$ cat config.mk
export PLATFORM = ihp-sg13g2
export DESIGN_NAME = am2940_seq_ctrl
export DESIGN_NICKNAME = d
export VERILOG_FILES = /design/src/rtl/am2940_seq_ctrl.sv
export SDC_FILE = /design/constraint.sdc
export NUM_CORES = 1
export LEC_CHECK = 0
export BUFFER_PORTS_ARGS = -buffer_cell sg13g2_buf_2
export CORE_ASPECT_RATIO = 1.2
export CORE_MARGIN = 30
export CORE_UTILIZATION = 60
export DETAILED_ROUTE_END_ITERATION = 8
export GPL_TIMING_DRIVEN = 0
export PLACE_DENSITY = 0.77
export SYNTH_ARGS = -nofsm -noshare
export SYNTH_HDL_FRONTEND = slang
export SYNTH_SLANG_ARGS = --single-unit
$ cat constraint.sdc
create_clock -name clk -period 2.4 [get_ports clk]
set_input_delay 0.24 -clock clk [delete_from_list [all_inputs] [get_ports clk]]
set_output_delay 0.24 -clock clk [all_outputs]
set_load 0.005 [all_outputs]
$ cat src/rtl/am2940_seq_ctrl.sv
// AM2940 instruction decoder and transfer sequencer: owns CR/AR/AC/WR/WC,
// steps the counters while running and flags end-of-transfer per mode.
module am2940_seq_ctrl #(
  parameter int DW = 8
) (
  input  logic          clk,
  input  logic          rst_n,
  input  logic [2:0]    instr,
  input  logic          instr_vld,
  input  logic [DW-1:0] din,
  input  logic          cnt_en,
  output logic [DW-1:0] addr,
  output logic [DW-1:0] dout,
  output logic          dout_vld,
  output logic          done,
  output logic          aco,
  output logic          running,
  output logic [1:0]    state_o
);

  localparam logic [1:0] S_IDLE = 2'd0;
  localparam logic [1:0] S_RUN  = 2'd1;
  localparam logic [1:0] S_DONE = 2'd2;

  localparam logic [2:0] I_WRCR = 3'd0;
  localparam logic [2:0] I_RDCR = 3'd1;
  localparam logic [2:0] I_RDWC = 3'd2;
  localparam logic [2:0] I_RDAC = 3'd3;
  localparam logic [2:0] I_REIN = 3'd4;
  localparam logic [2:0] I_LDAD = 3'd5;
  localparam logic [2:0] I_LDWC = 3'd6;
  localparam logic [2:0] I_ENCT = 3'd7;

  logic [2:0]    cr_q, cr_d;
  logic [DW-1:0] ar_q, ar_d, ac_q, ac_d, wr_q, wr_d, wc_q, wc_d;
  logic [DW-1:0] dout_q, dout_d;
  logic [1:0]    state_q, state_d;
  logic          dout_vld_q, dout_vld_d, done_q, done_d, aco_q, aco_d;

  logic [1:0]    mode;
  logic          wr_cls, ac_wrap, step_hit, cur_hit, reload;
  logic [DW-1:0] ac_step, wc_step;

  // Termination test for the programmed mode on a given AC/WC pair.
  function automatic logic hit(input logic [1:0] m, input logic [DW-1:0] ac,
                               input logic [DW-1:0] wc, input logic [DW-1:0] wr);
    case (m)
      2'b01:   hit = (wc == wr);
      2'b11:   hit = (ac == wr);
      default: hit = (wc == '0);
    endcase
  endfunction

  assign mode   = cr_q[1:0];
  assign wr_cls = instr_vld && (instr == I_WRCR || instr == I_REIN ||
                                instr == I_LDAD || instr == I_LDWC);

  always_comb begin
    ac_step = cr_q[2] ? ac_q - 1'b1 : ac_q + 1'b1;
    ac_wrap = cr_q[2] ? (ac_q == '0) : (ac_q == '1);
    case (mode)
      2'b01:   wc_step = wc_q + 1'b1;
      2'b11:   wc_step = wc_q;
      default: wc_step = wc_q - 1'b1;
    endcase
    step_hit = hit(mode, ac_step, wc_step, wr_q);
    cur_hit  = hit(mode, ac_q, wc_q, wr_q);
  end

  always_comb begin
    cr_d       = cr_q;
    ar_d       = ar_q;
    ac_d       = ac_q;
    wr_d       = wr_q;
    wc_d       = wc_q;
    state_d    = state_q;
    dout_d     = dout_q;
    dout_vld_d = 1'b0;
    aco_d      = 1'b0;
    reload     = 1'b0;
    if (instr_vld) begin
      case (instr)
        I_WRCR: cr_d = din[2:0];
        I_RDCR: begin dout_d = {{(DW-3){1'b1}}, cr_q}; dout_vld_d = 1'b1; end
        I_RDWC: begin dout_d = wc_q; dout_vld_d = 1'b1; end
        I_RDAC: begin dout_d = ac_q; dout_vld_d = 1'b1; end
        I_REIN: begin ac_d = ar_q; wc_d = (mode == 2'b01) ? '0 : wr_q; end
        I_LDAD: begin ar_d = din; ac_d = din; end
        I_LDWC: begin wr_d = din; wc_d = (mode == 2'b01) ? '0 : din; end
        I_ENCT: if (state_q == S_IDLE) state_d = cur_hit ? S_DONE : S_RUN;
        default: ;
      endcase
    end
    if (wr_cls) begin
      state_d = S_IDLE;
    end else if (state_q == S_RUN && cnt_en) begin
      ac_d  = ac_step;
      wc_d  = wc_step;
      aco_d = ac_wrap;
      if (step_hit) begin
        // Auto-reload only with a non-zero word count, else it would spin.
        if (mode == 2'b10 && wr_q != '0) begin
          ac_d   = ar_q;
          wc_d   = wr_q;
          reload = 1'b1;
        end else begin
          state_d = S_DONE;
        end
      end
    end
    done_d = (state_d == S_DONE) || reload;
  end

  always_ff @(posedge clk or negedge rst_n) begin
    if (!rst_n) begin
      cr_q       <= '0;
      ar_q       <= '0;
      ac_q       <= '0;
      wr_q       <= '0;
      wc_q       <= '0;
      state_q    <= S_IDLE;
      dout_q     <= '0;
      dout_vld_q <= 1'b0;
      done_q     <= 1'b0;
      aco_q      <= 1'b0;
    end else begin
      cr_q       <= cr_d;
      ar_q       <= ar_d;
      ac_q       <= ac_d;
      wr_q       <= wr_d;
      wc_q       <= wc_d;
      state_q    <= state_d;
      dout_q     <= dout_d;
      dout_vld_q <= dout_vld_d;
      done_q     <= done_d;
      aco_q      <= aco_d;
    end
  end

  assign addr     = ac_q;
  assign dout     = dout_q;
  assign dout_vld = dout_vld_q;
  assign done     = done_q;
  assign aco      = aco_q;
  assign running  = (state_q == S_RUN);
  assign state_o  = state_q;

endmodule

$ cat ihp-sg13g2_excerpts/config.mk
# Some lines of ihp-sg13g2/config.mk
# A value set with ?= is a default, which the design's own settings replace.
export DONT_USE_CELLS += \
sg13g2_lgcp_1 \
sg13g2_sighold \
sg13g2_slgcp_1 \
sg13g2_dfrbp_2
export CORE_MARGIN ?= 17.5
export PLACE_DENSITY ?= 0.65
export MIN_ROUTING_LAYER    ?= Metal2
export MAX_ROUTING_LAYER    ?= Metal5
$ cat ihp-sg13g2_excerpts/tech.lef
# Some lines of ihp-sg13g2/lef/sg13g2_tech.lef
LAYER Metal1
  TYPE ROUTING ;
  DIRECTION HORIZONTAL ;
  PITCH 0.42 ;
  WIDTH 0.16 ;
END Metal1
LAYER Metal2
  TYPE ROUTING ;
  DIRECTION VERTICAL ;
  PITCH 0.48 ;
  WIDTH 0.20 ;
END Metal2
LAYER Metal3
  TYPE ROUTING ;
  DIRECTION HORIZONTAL ;
  PITCH 0.42 ;
  WIDTH 0.20 ;
END Metal3
LAYER Metal4
  TYPE ROUTING ;
  DIRECTION VERTICAL ;
  PITCH 0.48 ;
  WIDTH 0.20 ;
END Metal4
LAYER Metal5
  TYPE ROUTING ;
  DIRECTION HORIZONTAL ;
  PITCH 0.42 ;
  WIDTH 0.20 ;
END Metal5
# Some lines of ihp-sg13g2/lef/sg13g2_stdcell.lef
SITE CoreSite
  CLASS CORE ;
  SIZE 0.48 BY 3.78 ;
END CoreSite
$ cat ihp-sg13g2_excerpts/setRC.tcl
# Some lines of ihp-sg13g2/setRC.tcl
# Resistance in kohm and capacitance in pF, per um of wire. Final timing uses extracted values instead.
set_layer_rc -layer Metal2 -resistance 2.53519E-03 -capacitance 1.69121E-04
set_layer_rc -layer Metal3 -resistance 1.54329E-03 -capacitance 1.82832E-04
set_layer_rc -layer Metal4 -resistance 6.31424E-04 -capacitance 1.66454E-04
set_layer_rc -layer Metal5 -resistance 6.84051E-04 -capacitance 8.57431E-05
set_wire_rc -signal -resistance 2.07259E-03 -capacitance 1.73072E-04
set_wire_rc -clock -resistance 2.48603E-03 -capacitance 1.44812E-04
$ cat ihp-sg13g2_excerpts/cells.lib
/* Parts of the Liberty data used for synthesis and timing (excerpt, values as in the source).
   Cells: for some kinds of gate, the type with the most instances after synthesis (run 1). Some
   cells of the worst setup path after layout (run 1) are included. Delay tables are given for some
   arcs of that path, cut to the rows and columns near its slews and loads. Of an arc's conditions,
   only those that set its delay on the path are kept. Further tables are examples, with their first
   few index points only. Everything else is left out. */
/* ihp-sg13g2/lib/sg13g2_stdcell_typ_1p20V_25C.lib */
library (sg13g2_stdcell_typ_1p20V_25C) {
  delay_model : table_lookup;
  capacitive_load_unit (1,pf);
  leakage_power_unit : "1pW";
  time_unit : "1ns";
  voltage_unit : "1V";
  nom_temperature : 25;
  nom_voltage : 1.2;
  operating_conditions (sg13g2_stdcell_typ_1p20V_25C) {
    process : 1;
    temperature : 25;
    voltage : 1.2;
  }
  lu_table_template (TIMING_DELAY_7x7ds1) {
    variable_1 : input_net_transition;
    variable_2 : total_output_net_capacitance;
  }
  power_lut_template (passive_POWER_7x1ds1) {
    variable_1 : input_transition_time;
  }
  cell (sg13g2_a21oi_1) {
    area : 9.072;
    cell_leakage_power : 114.477;
    pin (Y) {
      direction : "output";
      function : "!((A1*A2)+B1)";
    }
    pin (A1) {
      direction : "input";
      capacitance : 0.00301392;
    }
    pin (A2) {
      direction : "input";
      capacitance : 0.00304949;
    }
    pin (B1) {
      direction : "input";
      capacitance : 0.00287829;
    }
  }
  cell (sg13g2_a221oi_1) {
    area : 14.5152;
    pin (Y) {
      direction : "output";
      function : "!((A1*A2)+(B1*B2)+C1)";
      timing () {
        related_pin : "A1";
        timing_sense : negative_unate;
        timing_type : combinational;
        when : "(A2 * !B1 * !B2 * !C1)";
        cell_fall (TIMING_DELAY_7x7ds1) {
          index_1 ("0.174, 0.3294, 0.6408");
          index_2 ("0.001, 0.0234, 0.039");
          values ( \
            "0.111719, 0.232021, 0.300224", \
            "0.147314, 0.294523, 0.372509", \
            "0.197578, 0.389442, 0.485829" \
          );
        }
      }
    }
    pin (A1) {
      direction : "input";
      capacitance : 0.00296655;
    }
    pin (A2) {
      direction : "input";
      capacitance : 0.00300247;
    }
    pin (B1) {
      direction : "input";
      capacitance : 0.00292453;
    }
    pin (B2) {
      direction : "input";
      capacitance : 0.00302059;
    }
    pin (C1) {
      direction : "input";
      capacitance : 0.0028559;
    }
  }
  cell (sg13g2_dfrbpq_1) {
    area : 48.9888;
    cell_leakage_power : 510.516;
    pin (Q) {
      direction : "output";
      function : "IQ";
      timing () {
        related_pin : "CLK";
        timing_sense : non_unate;
        timing_type : rising_edge;
        cell_rise (TIMING_DELAY_7x7ds1) {
          index_1 ("0.0186, 0.0966");
          index_2 ("0.001, 0.0234");
          values ( \
            "0.156312, 0.221556", \
            "0.193883, 0.259702" \
          );
        }
      }
    }
    pin (CLK) {
      direction : "input";
      capacitance : 0.00276968;
      internal_power () {
        rise_power (passive_POWER_7x1ds1) {
          index_1 ("0.0186, 0.0966");
          values ( \
            "0.0110468, 0.0106605" \
          );
        }
      }
    }
    pin (D) {
      direction : "input";
      capacitance : 0.00141962;
    }
    pin (RESET_B) {
      direction : "input";
      capacitance : 0.00508666;
    }
    ff (IQ,IQN) {
      clear : "RESET_B'";
      clocked_on : "CLK";
      next_state : "D";
    }
  }
  cell (sg13g2_mux2_1) {
    area : 18.144;
    cell_leakage_power : 246.339;
    pin (X) {
      direction : "output";
      function : "(!S*A0)+(S*A1)";
    }
    pin (A0) {
      direction : "input";
      capacitance : 0.00278055;
    }
    pin (A1) {
      direction : "input";
      capacitance : 0.00288461;
    }
    pin (S) {
      direction : "input";
      capacitance : 0.00505031;
    }
  }
  cell (sg13g2_nand2_1) {
    area : 7.2576;
    cell_leakage_power : 81.2456;
    pin (Y) {
      direction : "output";
      function : "!(A*B)";
    }
    pin (A) {
      direction : "input";
      capacitance : 0.00288593;
    }
    pin (B) {
      direction : "input";
      capacitance : 0.00297812;
    }
  }
  cell (sg13g2_nor4_2) {
    area : 21.7728;
    pin (Y) {
      direction : "output";
      function : "!(A+B+C+D)";
      timing () {
        related_pin : "B";
        timing_sense : negative_unate;
        timing_type : combinational;
        cell_rise (TIMING_DELAY_7x7ds1) {
          index_1 ("0.0186, 0.0966");
          index_2 ("0.001, 0.0468");
          values ( \
            "0.106402, 0.381209", \
            "0.131772, 0.407908" \
          );
        }
      }
    }
    pin (A) {
      direction : "input";
      capacitance : 0.00575888;
    }
    pin (B) {
      direction : "input";
      capacitance : 0.00571716;
    }
    pin (C) {
      direction : "input";
      capacitance : 0.00567206;
    }
    pin (D) {
      direction : "input";
      capacitance : 0.00553397;
    }
  }
  cell (sg13g2_o21ai_1) {
    area : 9.072;
    cell_leakage_power : 126.64;
    pin (Y) {
      direction : "output";
      function : "!((A1+A2)*B1)";
      timing () {
        related_pin : "A1";
        timing_sense : negative_unate;
        timing_type : combinational;
        cell_fall (TIMING_DELAY_7x7ds1) {
          index_1 ("0.0186, 0.0966, 0.174");
          index_2 ("0.001, 0.0234");
          values ( \
            "0.0463427, 0.141384", \
            "0.0732122, 0.176555", \
            "0.089886, 0.206298" \
          );
        }
      }
    }
    pin (A1) {
      direction : "input";
      capacitance : 0.00337155;
    }
    pin (A2) {
      direction : "input";
      capacitance : 0.0033406;
    }
    pin (B1) {
      direction : "input";
      capacitance : 0.00320963;
    }
  }
}
# [After elaboration in Yosys (flattened, before gate mapping)]
# Cells that the tools add are included.
[op_classes] n_addsub=4 n_eq_ne=17 n_mux=36 n_reduce_logical=19
[op_table] cell="2-to-1 mux 8 bit" n=13
[op_table] cell="one-hot mux 8 bit (2 select lines)" n=3
[op_table] cell="== test 8 bit" n=4
[op_table] cell="logical NOT 8 bit" n=3
[op_table] cell="one-hot mux 8 bit (3 select lines)" n=1
[op_table] cell="adder 8 x 1 -> 8 bit (second input constant)" n=2
[op_table] cell="2-to-1 mux 2 bit" n=8
[op_table] cell="subtractor 8 x 1 -> 8 bit (second input constant)" n=2
[op_table] cell="== test 3 bit (second input constant)" n=4
[op_table] cell="2-to-1 mux 1 bit" n=9
[op_table] cell="== test 8 bit (second input constant)" n=1
[op_table] cell="AND reduction 2 bit" n=4
[op_table] cell="nonzero test 8 bit" n=1
[op_table] cell="== test 2 bit (second input constant)" n=3
[op_table] cell="== test 3 x 2 -> 1 bit (second input constant)" n=2
[op_table] cell="== test 2 x 1 -> 1 bit (second input constant)" n=2
[op_table] cell="logical OR 1 bit" n=4
[op_table] cell="one-hot mux 1 bit (2 select lines)" n=2
[op_table] cell="== test 3 x 1 -> 1 bit (second input constant)" n=1
[op_table] cell="logical AND 1 bit" n=3
[op_table] cell="logical NOT 3 bit" n=1
[op_table] cell="nonzero test 3 bit" n=1
[op_table] cell="OR reduction 3 bit" n=1
[op_table] cell="logical NOT 2 bit" n=1
[word_totals] reg_bits=48 input_bits=15 out_inout_bits=22 word_cells=86

# [Longest topological paths before layout]
# Gate-level depths: netlist (run 1).
[logic_depth] depth_word=12 mapped_depth=11 mapped_depth_nobuf=8

# [Least setup slack after synthesis (run 1)]
# Ideal clock, no wire load.
[synth_path] path_type="reg-to-reg" startpoint="reg wc_q[2]" endpoint="reg ac_q[3], in the netlist addr[3]" setup_ns=0.141 t_arrival_ns=1.462 t_required_ns=2.259 slack_ns=0.797 path_stages_with_launch=10 path_buffers=1 synth_period_minus_slack_ns=1.603 path_cell_list="dfrbpq_1 buf_1 and4_1 a221oi_1 nand3b_1 a221oi_1 xnor2_1 nor4_2 a221oi_1 nor4_1"
[synth_between] elab_chain_len=7 word_cells_on_any_way=9 cone_classes="2 x add/sub; 1 x eq/ne; 5 x mux; 1 x reduce/logical"
[synth_rtl] item="start, declared" line="35" text="logic [DW-1:0] ar_q, ar_d, ac_q, ac_d, wr_q, wr_d, wc_q, wc_d;"
[synth_rtl] item="start signal, assigned" line="131" text="wc_q <= wc_d;"
[synth_rtl] item="subtractor 8 x 1 -> 8 bit or adder 8 x 1 -> 8 bit (tied branches)" line="64, 62"
[synth_rtl] item="one-hot mux 8 bit (2 select lines) (*)" line="61" text="case (mode)"
[synth_rtl] item="== test 8 bit or logical NOT 8 bit (tied branches)" line="48, 50"
[synth_rtl] item="one-hot mux 1 bit (2 select lines) (*)" line="47" text="case (m)"
[synth_rtl] item="2-to-1 mux 8 bit (*)" line="100" text="if (step_hit) begin"
[synth_rtl] item="2-to-1 mux 8 bit (*)" line="96" text="end else if (state_q == S_RUN && cnt_en) begin"
[synth_rtl] item="2-to-1 mux 8 bit (*)" line="94" text="if (wr_cls) begin"
[synth_rtl] item="named net ac_d[3]" line="35"
[synth_rtl] item="end signal, assigned" line="118" text="ac_q <= '0;"
[synth_rtl] item="end signal, assigned" line="129" text="ac_q <= ac_d;"
[synth_rtl] item="end, declared" line="35"
# Mark *: on every way through the listed nets, which the timed path passes. The rest lies on a longest branch.
# A chain may end at the register's enable or synchronous reset.

# [Worst setup path in the final report (run 1)]
[layout_path] startpoint="reg cr_q[1]" endpoint="reg ac_q[3], in the netlist addr[3]"
[layout_between] elab_chain_len=7 word_cells_on_any_way=12 cone_classes="4 x eq/ne; 6 x mux; 2 x reduce/logical"
[layout_rtl] item="start, declared" line="34" text="logic [2:0] cr_q, cr_d;"
[layout_rtl] item="start signal, assigned" line="127" text="cr_q <= cr_d;"
[layout_rtl] item="== test 2 bit or == test 2 x 1 -> 1 bit (tied branches)" line="47, 61"
[layout_rtl] item="one-hot mux 8 bit (2 select lines)" line="61"
[layout_rtl] item="== test 8 bit or logical NOT 8 bit (tied branches)" line="48, 50"
[layout_rtl] item="one-hot mux 1 bit (2 select lines)" line="47"
[layout_rtl] item="2-to-1 mux 8 bit (*)" line="100"
[layout_rtl] item="2-to-1 mux 8 bit (*)" line="96"
[layout_rtl] item="2-to-1 mux 8 bit (*)" line="94"
[layout_rtl] item="named net ac_d[3]" line="35"
# Marks and branches as above.

# [Use of the excerpt's cells after synthesis (run 1)]
[synth_cell_usage] cell_type="a21oi_1" n=54 area_um2=489.9
[synth_cell_usage] cell_type="dfrbpq_1" n=48 area_um2=2351.5
[synth_cell_usage] cell_type="mux2_1" n=45 area_um2=816.5
[synth_cell_usage] cell_type="o21ai_1" n=39 area_um2=353.8
[synth_cell_usage] cell_type="nand2_1" n=39 area_um2=283.0
[synth_cell_usage] cell_type="a221oi_1" n=16 area_um2=232.2
[synth_cell_usage] cell_type="nor4_2" n=2 area_um2=43.5
[synth_cell_usage] cell_type="types not in the excerpt (24)" n=245 area_um2=2302.1
[synth_cell_usage] cell_type="all cells" n=488 area_um2=6872.6

# [Worst setup path after layout (run 1), arc by arc]
# With extracted wires. A load is pins plus wire; the timer also models wire resistance, so a delay can differ from the table's value at that load.
[layout_launch] path_type="reg-to-reg" launch_clock_arrival_ns=0.2364
[layout_path_arcs] cell_type="dfrbpq_1" arc="CLK to Q" edge_in_out="rise to rise" wire_delay_in_ns=0.0000 in_slew_ns=0.0521 output_load_pF=0.0036 cell_delay_ns=0.1799 out_arrival_ns=0.4163
[layout_path_arcs] cell_type="buf_2" arc="A to X" edge_in_out="rise to rise" wire_delay_in_ns=0.0000 in_slew_ns=0.0263 output_load_pF=0.0456 cell_delay_ns=0.1276 out_arrival_ns=0.5439
[layout_path_arcs] cell_type="and2_1" arc="A to X" edge_in_out="rise to rise" wire_delay_in_ns=0.0012 in_slew_ns=0.1015 output_load_pF=0.0034 cell_delay_ns=0.1072 out_arrival_ns=0.6522
[layout_path_arcs] cell_type="buf_2" arc="A to X" edge_in_out="rise to rise" wire_delay_in_ns=0.0000 in_slew_ns=0.0298 output_load_pF=0.0142 cell_delay_ns=0.0816 out_arrival_ns=0.7338
[layout_path_arcs] cell_type="buf_1" arc="A to X" edge_in_out="rise to rise" wire_delay_in_ns=0.0001 in_slew_ns=0.0395 output_load_pF=0.0474 cell_delay_ns=0.1913 out_arrival_ns=0.9253
[layout_path_arcs] cell_type="buf_2" arc="A to X" edge_in_out="rise to rise" wire_delay_in_ns=0.0004 in_slew_ns=0.1978 output_load_pF=0.0174 cell_delay_ns=0.1493 out_arrival_ns=1.0750
[layout_path_arcs] cell_type="buf_1" arc="A to X" edge_in_out="rise to rise" wire_delay_in_ns=0.0001 in_slew_ns=0.0513 output_load_pF=0.0514 cell_delay_ns=0.2072 out_arrival_ns=1.2822
[layout_path_arcs] cell_type="o21ai_1" arc="B1 to Y" edge_in_out="rise to fall" wire_delay_in_ns=0.0007 in_slew_ns=0.2139 output_load_pF=0.0133 cell_delay_ns=0.1460 out_arrival_ns=1.4289
[layout_path_arcs] cell_type="a21oi_1" arc="A2 to Y" edge_in_out="fall to rise" wire_delay_in_ns=0.0002 in_slew_ns=0.1197 output_load_pF=0.0045 cell_delay_ns=0.1103 out_arrival_ns=1.5394
[layout_path_arcs] cell_type="o21ai_1" arc="A1 to Y" edge_in_out="rise to fall" wire_delay_in_ns=0.0000 in_slew_ns=0.0779 output_load_pF=0.0128 cell_delay_ns=0.1201 out_arrival_ns=1.6595
[layout_path_arcs] cell_type="nor4_2" arc="B to Y" edge_in_out="fall to rise" wire_delay_in_ns=0.0002 in_slew_ns=0.0943 output_load_pF=0.0357 cell_delay_ns=0.3396 out_arrival_ns=1.9993
[layout_path_arcs] cell_type="a221oi_1" arc="A1 to Y" edge_in_out="rise to fall" wire_delay_in_ns=0.0011 in_slew_ns=0.3474 output_load_pF=0.0066 cell_delay_ns=0.1877 out_arrival_ns=2.1881
[layout_path_arcs] cell_type="nor4_1" arc="D to Y" edge_in_out="fall to rise" wire_delay_in_ns=0.0001 in_slew_ns=0.1426 output_load_pF=0.0055 cell_delay_ns=0.1622 out_arrival_ns=2.3504
[layout_path_end] t_arrival_ns=2.3505 t_required_ns=2.4777 slack_ns=0.1272

==> flow_summary.ini, run 1 <==
[status]
status = finished clean

[synthesis]
ys_ff_latch = 48
synth_area_leaders = dfrbpq_1 (34%), mux2_1 (12%), a21oi_1 (7.1%)
yosysWarnings = 1
syn-num-nets = 503
synthesis.area_um2 = 6870
yosysTopAreaCell = dfrbpq_1
yosysSeqAreaShare = 0.342
syn_area_per_cell_um2 = 14.1
yosysTopAreaCellShare = 0.342
yosysUniqueCellTypes = 31
ys.flop_type = dfrbpq_1
syn_inst = 488

[placed_design]
gp_congestion = 0.501
dpl.hpwl_mm = 14.2
dp_slack_ns = 0.254
port_buffers = 34

[setup_path]
critPathKind = flip-flop to flip-flop
crit_fanout = 8
crit_required_ns = 2.48
arrival_ns = 2.35
cp-end-kind = flip-flop
worst_setup_path_start_kind = flip-flop
rrSetupSlack_ns = 0.13

[clock_tree]
clock_tree.root_cell = buf_4
clock_path_buffers = 2
clk_latency_ns = 0.24
cts_tree = done
clk_pin_slew_ns = 0.05
htree_num_levels = 3
cts_buffers = 9
cts_sinks = 48

[power_and_ir_drop]
combPwrFrac = 0.442
seqPwrFrac = 0.453
p_leak_nw = 252
pwr-share-clk = 0.105
intPower_mw = 2.02
peakVddDrop_v = 0.00536
power_density_nw_per_um2 = 410
switching_share = 0.348
netSwitchingPower_mw = 1.08

[floorplanning]
initial_core_util = 0.622
rows = 30
die_area_um2 = 28000
ios = 37
core_um2 = 11000
die_h_um = 177
die_w_um = 158
taps = 0

[timing]
skew_ns = 0.00905
rsz0062_at_grt = false
tns_ns = 0
max_freq_ghz = 0.440
drv_slew = 0
drv_fanout = 0
slew-limit-headroom = 0.789
hold_violations = 0
setup_viol = 0
tightest_slew_ns = 0.530
period_share = 0.947
setup_slack_ns = 0.127
fin_crit_ns = 2.27

[cells_and_area]
antenna_cells = 0
fin_nets = 583
final_cell_mix = buf_1 (68), a21oi_1 (54), dfrbpq_1 (48)
drive_above_1_share = 0.104
layout_commonest_cell = buf_1
area_growth_pct = 10.2

[routing]
num_vias = 4148
ant_nets = 0
wire_per_inst_um = 31.4
drtIter0Drc = 421
via_per_inst = 7.33
drt_pre_antenna_iters = 5
drc = 0
wl_mm = 17.8

[min_path]
hold_path_class = input port to async pin

[grt]
grtUsageTotal = 0.0875
grt_max_degree = 9
grt-ovfl-total = 0
antenna_found_initial = 0
grt_pass1_vias = 3969
grt_pass1_wl_mm = 27.2

[job]
cap_violations = 0
-- synth_stat cells, types with 12 or more instances --
library cell,n
nor4_1,12
a21oi_1,54
buf_1,33
xnor2_1,17
nand2_1,39
nor2_1,28
nor3_1,15
nand3_1,20
mux2_1,45
o21ai_1,39
nand2b_1,14
a221oi_1,16
dfrbpq_1,48
inv_1,27
-- power groups by stage --
| stage | Combinational (mW) | Sequential [mW] | Clock (mW) |
|---|---|---|---|
| after floorplan | 0.933 | 1.40 | 0 |
| after global placement | 1.26 | 1.41 | 0 |
| after detailed placement | 1.33 | 1.42 | 0 |
| after CTS | 1.34 | 1.41 | 0.330 |
| after global routing | 1.48 | 1.42 | 0.354 |
| final | 1.37 | 1.41 | 0.326 |
-- final timing paths --
check / start / endpoint / cells past startpoint
worst max-delay path: cr_q[1] / addr[3] / 12
min in group clk: din[1] / wr_q[1] / 3
worst max register to register: cr_q[1] / addr[3] / 12
worst min register to register: dout[0] / dout[0] / 1
worst min-delay path: rst_n / dout_vld / 1
max in group asynchronous: rst_n / wr_q[6] / 4
-- stage by stage --
step / area (um2) / hold WS [ns] / power (mW) / utilization / instances
CTS: 7570 / 0.192 / 3.08 / 0.685 / 566
finish: 7580 / 0.205 / 3.11 / 0.686 / 566
floorplan: 6870 / 0.289 / 2.33 / - / 488
global route: 7580 / 0.189 / 3.26 / 0.686 / 566
global placement: 7180 / 0.307 / 2.67 / 0.650 / 522
detailed placement: 7440 / 0.311 / 2.75 / 0.673 / 557
-- logic make-up (layout without fill, tap and decap cells) --
family | after synthesis | count (layout) | share of synthesized area
flip-flops | 48 | 48 | 0.342
XOR/XNOR | 23 | 23 | 0.0486
AO/OA/AOI/OAI | 126 | 126 | 0.186
buffers and inverters | 70 | 148 | 0.0702
AND/OR/NAND/NOR | 176 | 176 | 0.235
multiplexers | 45 | 45 | 0.119
-- registers in the layout (all words and copies together), names as in the netlist --
name      cells
aco           1
addr          8
ar_q          8
cr_q          3
done          1
dout          8
dout_vld      1
state_o       2
wc_q          8
wr_q          8
-- cell type report --
cell class / count / area (um2)
fillers: 565 / 3470
clock buffers: 9 / 131
inverters: 27 / 147
flip-flops and latches: 48 / 2350
plain buffers: 43 / 336
multi-input cells: 370 / 4050
repair buffers: 69 / 562
-- metal layers --
metal / GRT usage / vias up / wire length (um)
Metal5: 0.000130 / - / 106
Metal3: 0.134 / 305 / 7470
Metal2: 0.217 / 1905 / 8250
Metal1: - / 1924 / -
Metal4: 0.00894 / 14 / 1940
-- timing repair --
action	in CTS	in global routing
gates resized for setup	0	1
endpoints found under the setup margin	0	1
setup buffers	0	0
hold buffers	0	0
-- worst max-delay path: stages (launching register included) --
cell	delay (ns)
dfrbpq_1	0.18
buf_2	0.13
and2_1	0.11
buf_2	0.08
buf_1	0.19
buf_2	0.15
buf_1	0.21
o21ai_1	0.15
a21oi_1	0.11
o21ai_1	0.12
nor4_2	0.34
a221oi_1	0.19
nor4_1	0.16
No activity file was read; power rests on OpenSTA's default activity.
==> run 2, diff against run 1 <==
CELL_PAD_IN_SITES_DETAIL_PLACEMENT = 0   (was unset)
CELL_PAD_IN_SITES_GLOBAL_PLACEMENT = 1   (was unset)
CORE_UTILIZATION = 51   (was 60)
PLACE_DENSITY = 0.83   (was 0.77)
==> flow_summary.ini, run 2 (synthesis gave the netlist of run 1 again) <==
[status]
status = finished clean

[clock_tree]
htree_num_levels = 3
cts_sinks = 48
cts_buffers = 9
cts_tree = done
clk_latency_ns = 0.24
clock_tree.root_cell = buf_4
clock_path_buffers = 2
clk_pin_slew_ns = 0.05
cts_hold_buffers = 0

[cells_and_area]
layout_commonest_cell = buf_1
area_growth_pct = 11.1
drive_above_1_share = 0.111
fin_nets = 587
antenna_cells = 0
fillCellCount = 803
postLayoutCoreUtil = 0.580
final_cell_mix = buf_1 (70), a21oi_1 (53), dfrbpq_1 (48)

[grt]
antenna_found_initial = 0
grt_pass1_wl_mm = 28.3
grt_pass1_vias = 3911
grt_max_degree = 9
grtUsageTotal = 0.0814
grt-ovfl-total = 0

[placed_design]
dpl.hpwl_mm = 15.0
gp_congestion = 0.491
dp_slack_ns = 0.132
port_buffers = 34

[timing]
drv_slew = 0
tns_ns = 0
max_freq_ghz = 0.456
tightest_slew_ns = 0.483
setup_viol = 0
hold_violations = 0
period_share = 0.914
skew_ns = 0.0142
slew-limit-headroom = 0.807
rsz0062_at_grt = false
hold_ws_ns = 0.214
fin_crit_ns = 2.19
drv_fanout = 0
setup_slack_ns = 0.206

[setup_path]
crit_fanout = 8
rrSetupSlack_ns = 0.21
cp_top_family = simple AND/OR/NAND/NOR gates
reg2reg_to = addr[1]
critPathKind = flip-flop to flip-flop
arrival_ns = 2.31
r2r-start = cr_q[0]
cp-end-kind = flip-flop
slowest_stage = dfrbpq_1
slowest_delay_ns = 0.23
crit_required_ns = 2.52
worst_setup_path_start_kind = flip-flop
path_buf_inv = 3
crit_chain = nor2b_1, buf_2, buf_1, nand4_1, a21oi_1, xnor2_1, nand3_1, nor2_2, buf_1, mux2_1, mux2_1
r2r_cells = 11

[floorplanning]
die_h_um = 187
rows = 33
ios = 37
core_um2 = 13200
die_w_um = 166
die_area_um2 = 31100
taps = 0
initial_core_util = 0.522

[power_and_ir_drop]
pwr-share-clk = 0.105
switching_share = 0.351
seqPwrFrac = 0.451
power_density_nw_per_um2 = 410
intPower_mw = 2.03
p_leak_nw = 369
peakVddDrop_v = 0.00441
combPwrFrac = 0.444
netSwitchingPower_mw = 1.10

[routing]
drc = 0
drtIter0Drc = 425
wire_per_inst_um = 33.4
wl_mm = 19.1
via_per_inst = 7.24
ant_nets = 0
num_vias = 4124
drt_pre_antenna_iters = 4

[min_path]
hold_path_class = input port to flip-flop
hp-start = din[1]
hold_depth = 3
hold_path_end = wr_q[1]

[job]
cap_violations = 0
-- run 2: cell types whose count changed in the layout (fill, tap and decap cells not counted), sizes merged --
| cell | previous run | this run |
|---|---|---|
| buf | 121 | 125 |
-- run 2: worst min-delay path, cell delays in order --
cell and delay [ns]:
buf_2 0.09, nand2_1 0.04, o21ai_1 0.04
-- run 2: power groups by stage --
stage	registers [mW]	logic, mW	clock network [mW]
2_1_floorplan	1.40	0.933	0
3_3_place_gp	1.42	1.29	0
3_5_place_dp	1.42	1.34	0
4_1_cts	1.41	1.35	0.335
5_1_grt	1.43	1.50	0.367
6_report	1.41	1.39	0.329
-- run 2: worst max path at each step --
| stage | cells past startpoint | startpoint | slack [ns] | endpoint |
|---|---|---|---|---|
| floorplan | 9 | wc_q[2] | 0.80 | addr[3] |
| detailed placement | 11 | cr_q[0] | 0.13 | addr[3] |
| global placement | 9 | addr[3] | 0.25 | addr[3] |
| CTS | 11 | cr_q[0] | 0.12 | addr[3] |
| global route | 11 | cr_q[0] | 0.02 | addr[1] |
| finish | 11 | cr_q[0] | 0.21 | addr[1] |
-- run 2: timing repair --
action / in CTS / in global routing
setup buffers: 0 / 2
resized for setup: 0 / 3
setup endpoints to repair: 0 / 2
-- run 2: routing by layer --
layer	vias to the layer above	global-route usage	routed length, um
Metal1	1921	-	-
Metal2	1955	0.216	9350
Metal3	240	0.117	7960
Metal4	8	0.00636	1700
Metal5	-	0	48
-- run 2: per-stage QoR --
step | instances | area, um2 | power [mW]
floorplan | 488 | 6870 | 2.33
global placement | 522 | 7180 | 2.71
detailed placement | 559 | 7450 | 2.77
CTS | 568 | 7580 | 3.10
global route | 570 | 7640 | 3.30
finish | 570 | 7640 | 3.13
-- run 2: cell type report --
class	count	area [um2]	share of cell area
plain buffers	43	336	0.0440
clock buffers	9	131	0.0171
inverters	27	147	0.0192
multi-input cells	370	4060	0.532
flip-flops and latches	48	2350	0.308
repair buffers	73	610	0.0798
==> run 3, diff against run 2 <==
PLACE_DENSITY = unset   (was 0.83)
PLACE_DENSITY_LB_ADDON = 0.1   (was unset)
==> flow_summary.ini, run 3 (synthesis gave the netlist of run 1 again) <==
[floorplanning]
die_h_um = 187
initial_core_util = 0.522
taps = 0
ios = 37
rows = 33
die_w_um = 166
core_um2 = 13200
die_area_um2 = 31100

[placed_design]
dpl.hpwl_mm = 14.9
port_buffers = 34
gp_congestion = 0.489
place_inst = 559

[routing]
wl_mm = 18.7
via_per_inst = 7.32
num_vias = 4163
drtIter0Drc = 379
wire_per_inst_um = 32.8
drt_pre_antenna_iters = 5
drc = 0
ant_nets = 0

[setup_path]
crit_required_ns = 2.52
crit_chain = buf_2, nor2b_1, buf_2, buf_1, nand4_1, a21oi_1, xnor2_1, nand3_1, nor2_2, buf_1, mux2_1, mux2_1
worst_setup_path_start_kind = flip-flop
cp-end-kind = flip-flop
slowest_delay_ns = 0.23
arrival_ns = 2.33
cp_top_family = simple AND/OR/NAND/NOR gates
critPathKind = flip-flop to flip-flop
rrSetupSlack_ns = 0.19
path_buf_inv = 4
crit_fanout = 8
slowest_stage = xnor2_1

[power_and_ir_drop]
combPwrFrac = 0.444
switching_share = 0.351
intPower_mw = 2.03
power_density_nw_per_um2 = 411
netSwitchingPower_mw = 1.10
p_total_mw = 3.12
p_leak_nw = 370
seqPwrFrac = 0.452
peakVddDrop_v = 0.00530
pwr-share-clk = 0.104

[cells_and_area]
antenna_cells = 0
layout_commonest_cell = buf_1
final_cells = 569
fillCellCount = 791
area_growth_pct = 10.7
fin_nets = 586
drive_above_1_share = 0.107
final_cell_mix = buf_1 (70), a21oi_1 (53), dfrbpq_1 (48)

[grt]
grt_pass1_vias = 3918
antenna_found_initial = 0
grtUsageTotal = 0.0810
grt-ovfl-total = 0
grt_max_degree = 9
grt_pass1_wl_mm = 28.1

[timing]
period_share = 0.921
drv_slew = 0
skew_ns = 0.0209
rsz0062_at_grt = false
hold_violations = 0
tns_ns = 0
slew-limit-headroom = 0.824
setup_viol = 0
max_freq_ghz = 0.452
tightest_slew_ns = 0.441
drv_fanout = 0
fin_crit_ns = 2.21

[min_path]
hold_path_class = input port to flip-flop

[job]
cap_violations = 0

[clock_tree]
clk_pin_slew_ns = 0.06
clock_path_buffers = 2
cts_tree = done
cts_sinks = 48
cts_buffers = 9
clock_tree.root_cell = buf_4
clk_latency_ns = 0.25
htree_num_levels = 3

[status]
status = finished clean
[run 3: final cells by class]
cell class                      count  area [um2]  share of cell area
Timing Repair Buffer               72         586              0.0771
Inverter                           27         147              0.0193
Clock buffer                        9         131              0.0172
Buffer                             43         336              0.0441
Sequential cell                    48        2350               0.309
Multi-Input combinational cell    370        4060               0.533
[run 3: final timing paths]
| kind | endpoint | from | depth (start not counted) |
|---|---|---|---|
| setup / recovery | addr[1] | cr_q[1] | 12 |
| setup reg to reg | addr[1] | cr_q[1] | 12 |
| min in group asynchronous | wc_q[6] | rst_n | 3 |
| max in group asynchronous | dout[0] | rst_n | 4 |
| hold reg to reg | dout[0] | dout[0] | 1 |
| hold / removal | wr_q[2] | din[2] | 3 |
[run 3: tightest hold or removal path, cell delays in order]
cell and delay [ns]:
buf_2 0.09, nand2_1 0.04, o21ai_1 0.04
[run 3: per-stage QoR]
stage	setup WS, ns	utilization	cell area (um2)	hold WS [ns]
2_1_floorplan	0.797	-	6870	0.289
3_3_place_gp	0.263	0.545	7180	0.309
3_5_place_dp	0.104	0.566	7450	0.313
4_1_cts	0.0809	0.575	7580	0.188
5_1_grt	0.0318	0.577	7610	0.174
6_report	0.189	0.577	7610	0.200
[run 3: timing repair]
| item | CTS | global route |
|---|---|---|
| resized for setup | 0 | 2 |
| setup buffers | 0 | 1 |
| endpoints found under the hold margin | 0 | 0 |
| endpoints found under the setup margin | 0 | 2 |
| hold buffers | 0 | 0 |
[run 3: metal layers]
| layer | vias to the layer above | routed length, um | part of all wire | GRT usage |
|---|---|---|---|---|
| Metal5 | - | 48 | 0.0026 | 0 |
| Metal4 | 8 | 1760 | 0.094 | 0.00252 |
| Metal3 | 270 | 7840 | 0.42 | 0.116 |
| Metal2 | 1960 | 9050 | 0.48 | 0.220 |
| Metal1 | 1925 | - | - | - |
[run 3: power groups by stage]
stage / registers (mW) / clock network [mW] / logic [mW]
finish: 1.41 / 0.325 / 1.39
global route: 1.43 / 0.358 / 1.50
CTS: 1.41 / 0.333 / 1.35
detailed placement: 1.43 / 0 / 1.34
global placement: 1.42 / 0 / 1.29
floorplan: 1.40 / 0 / 0.933
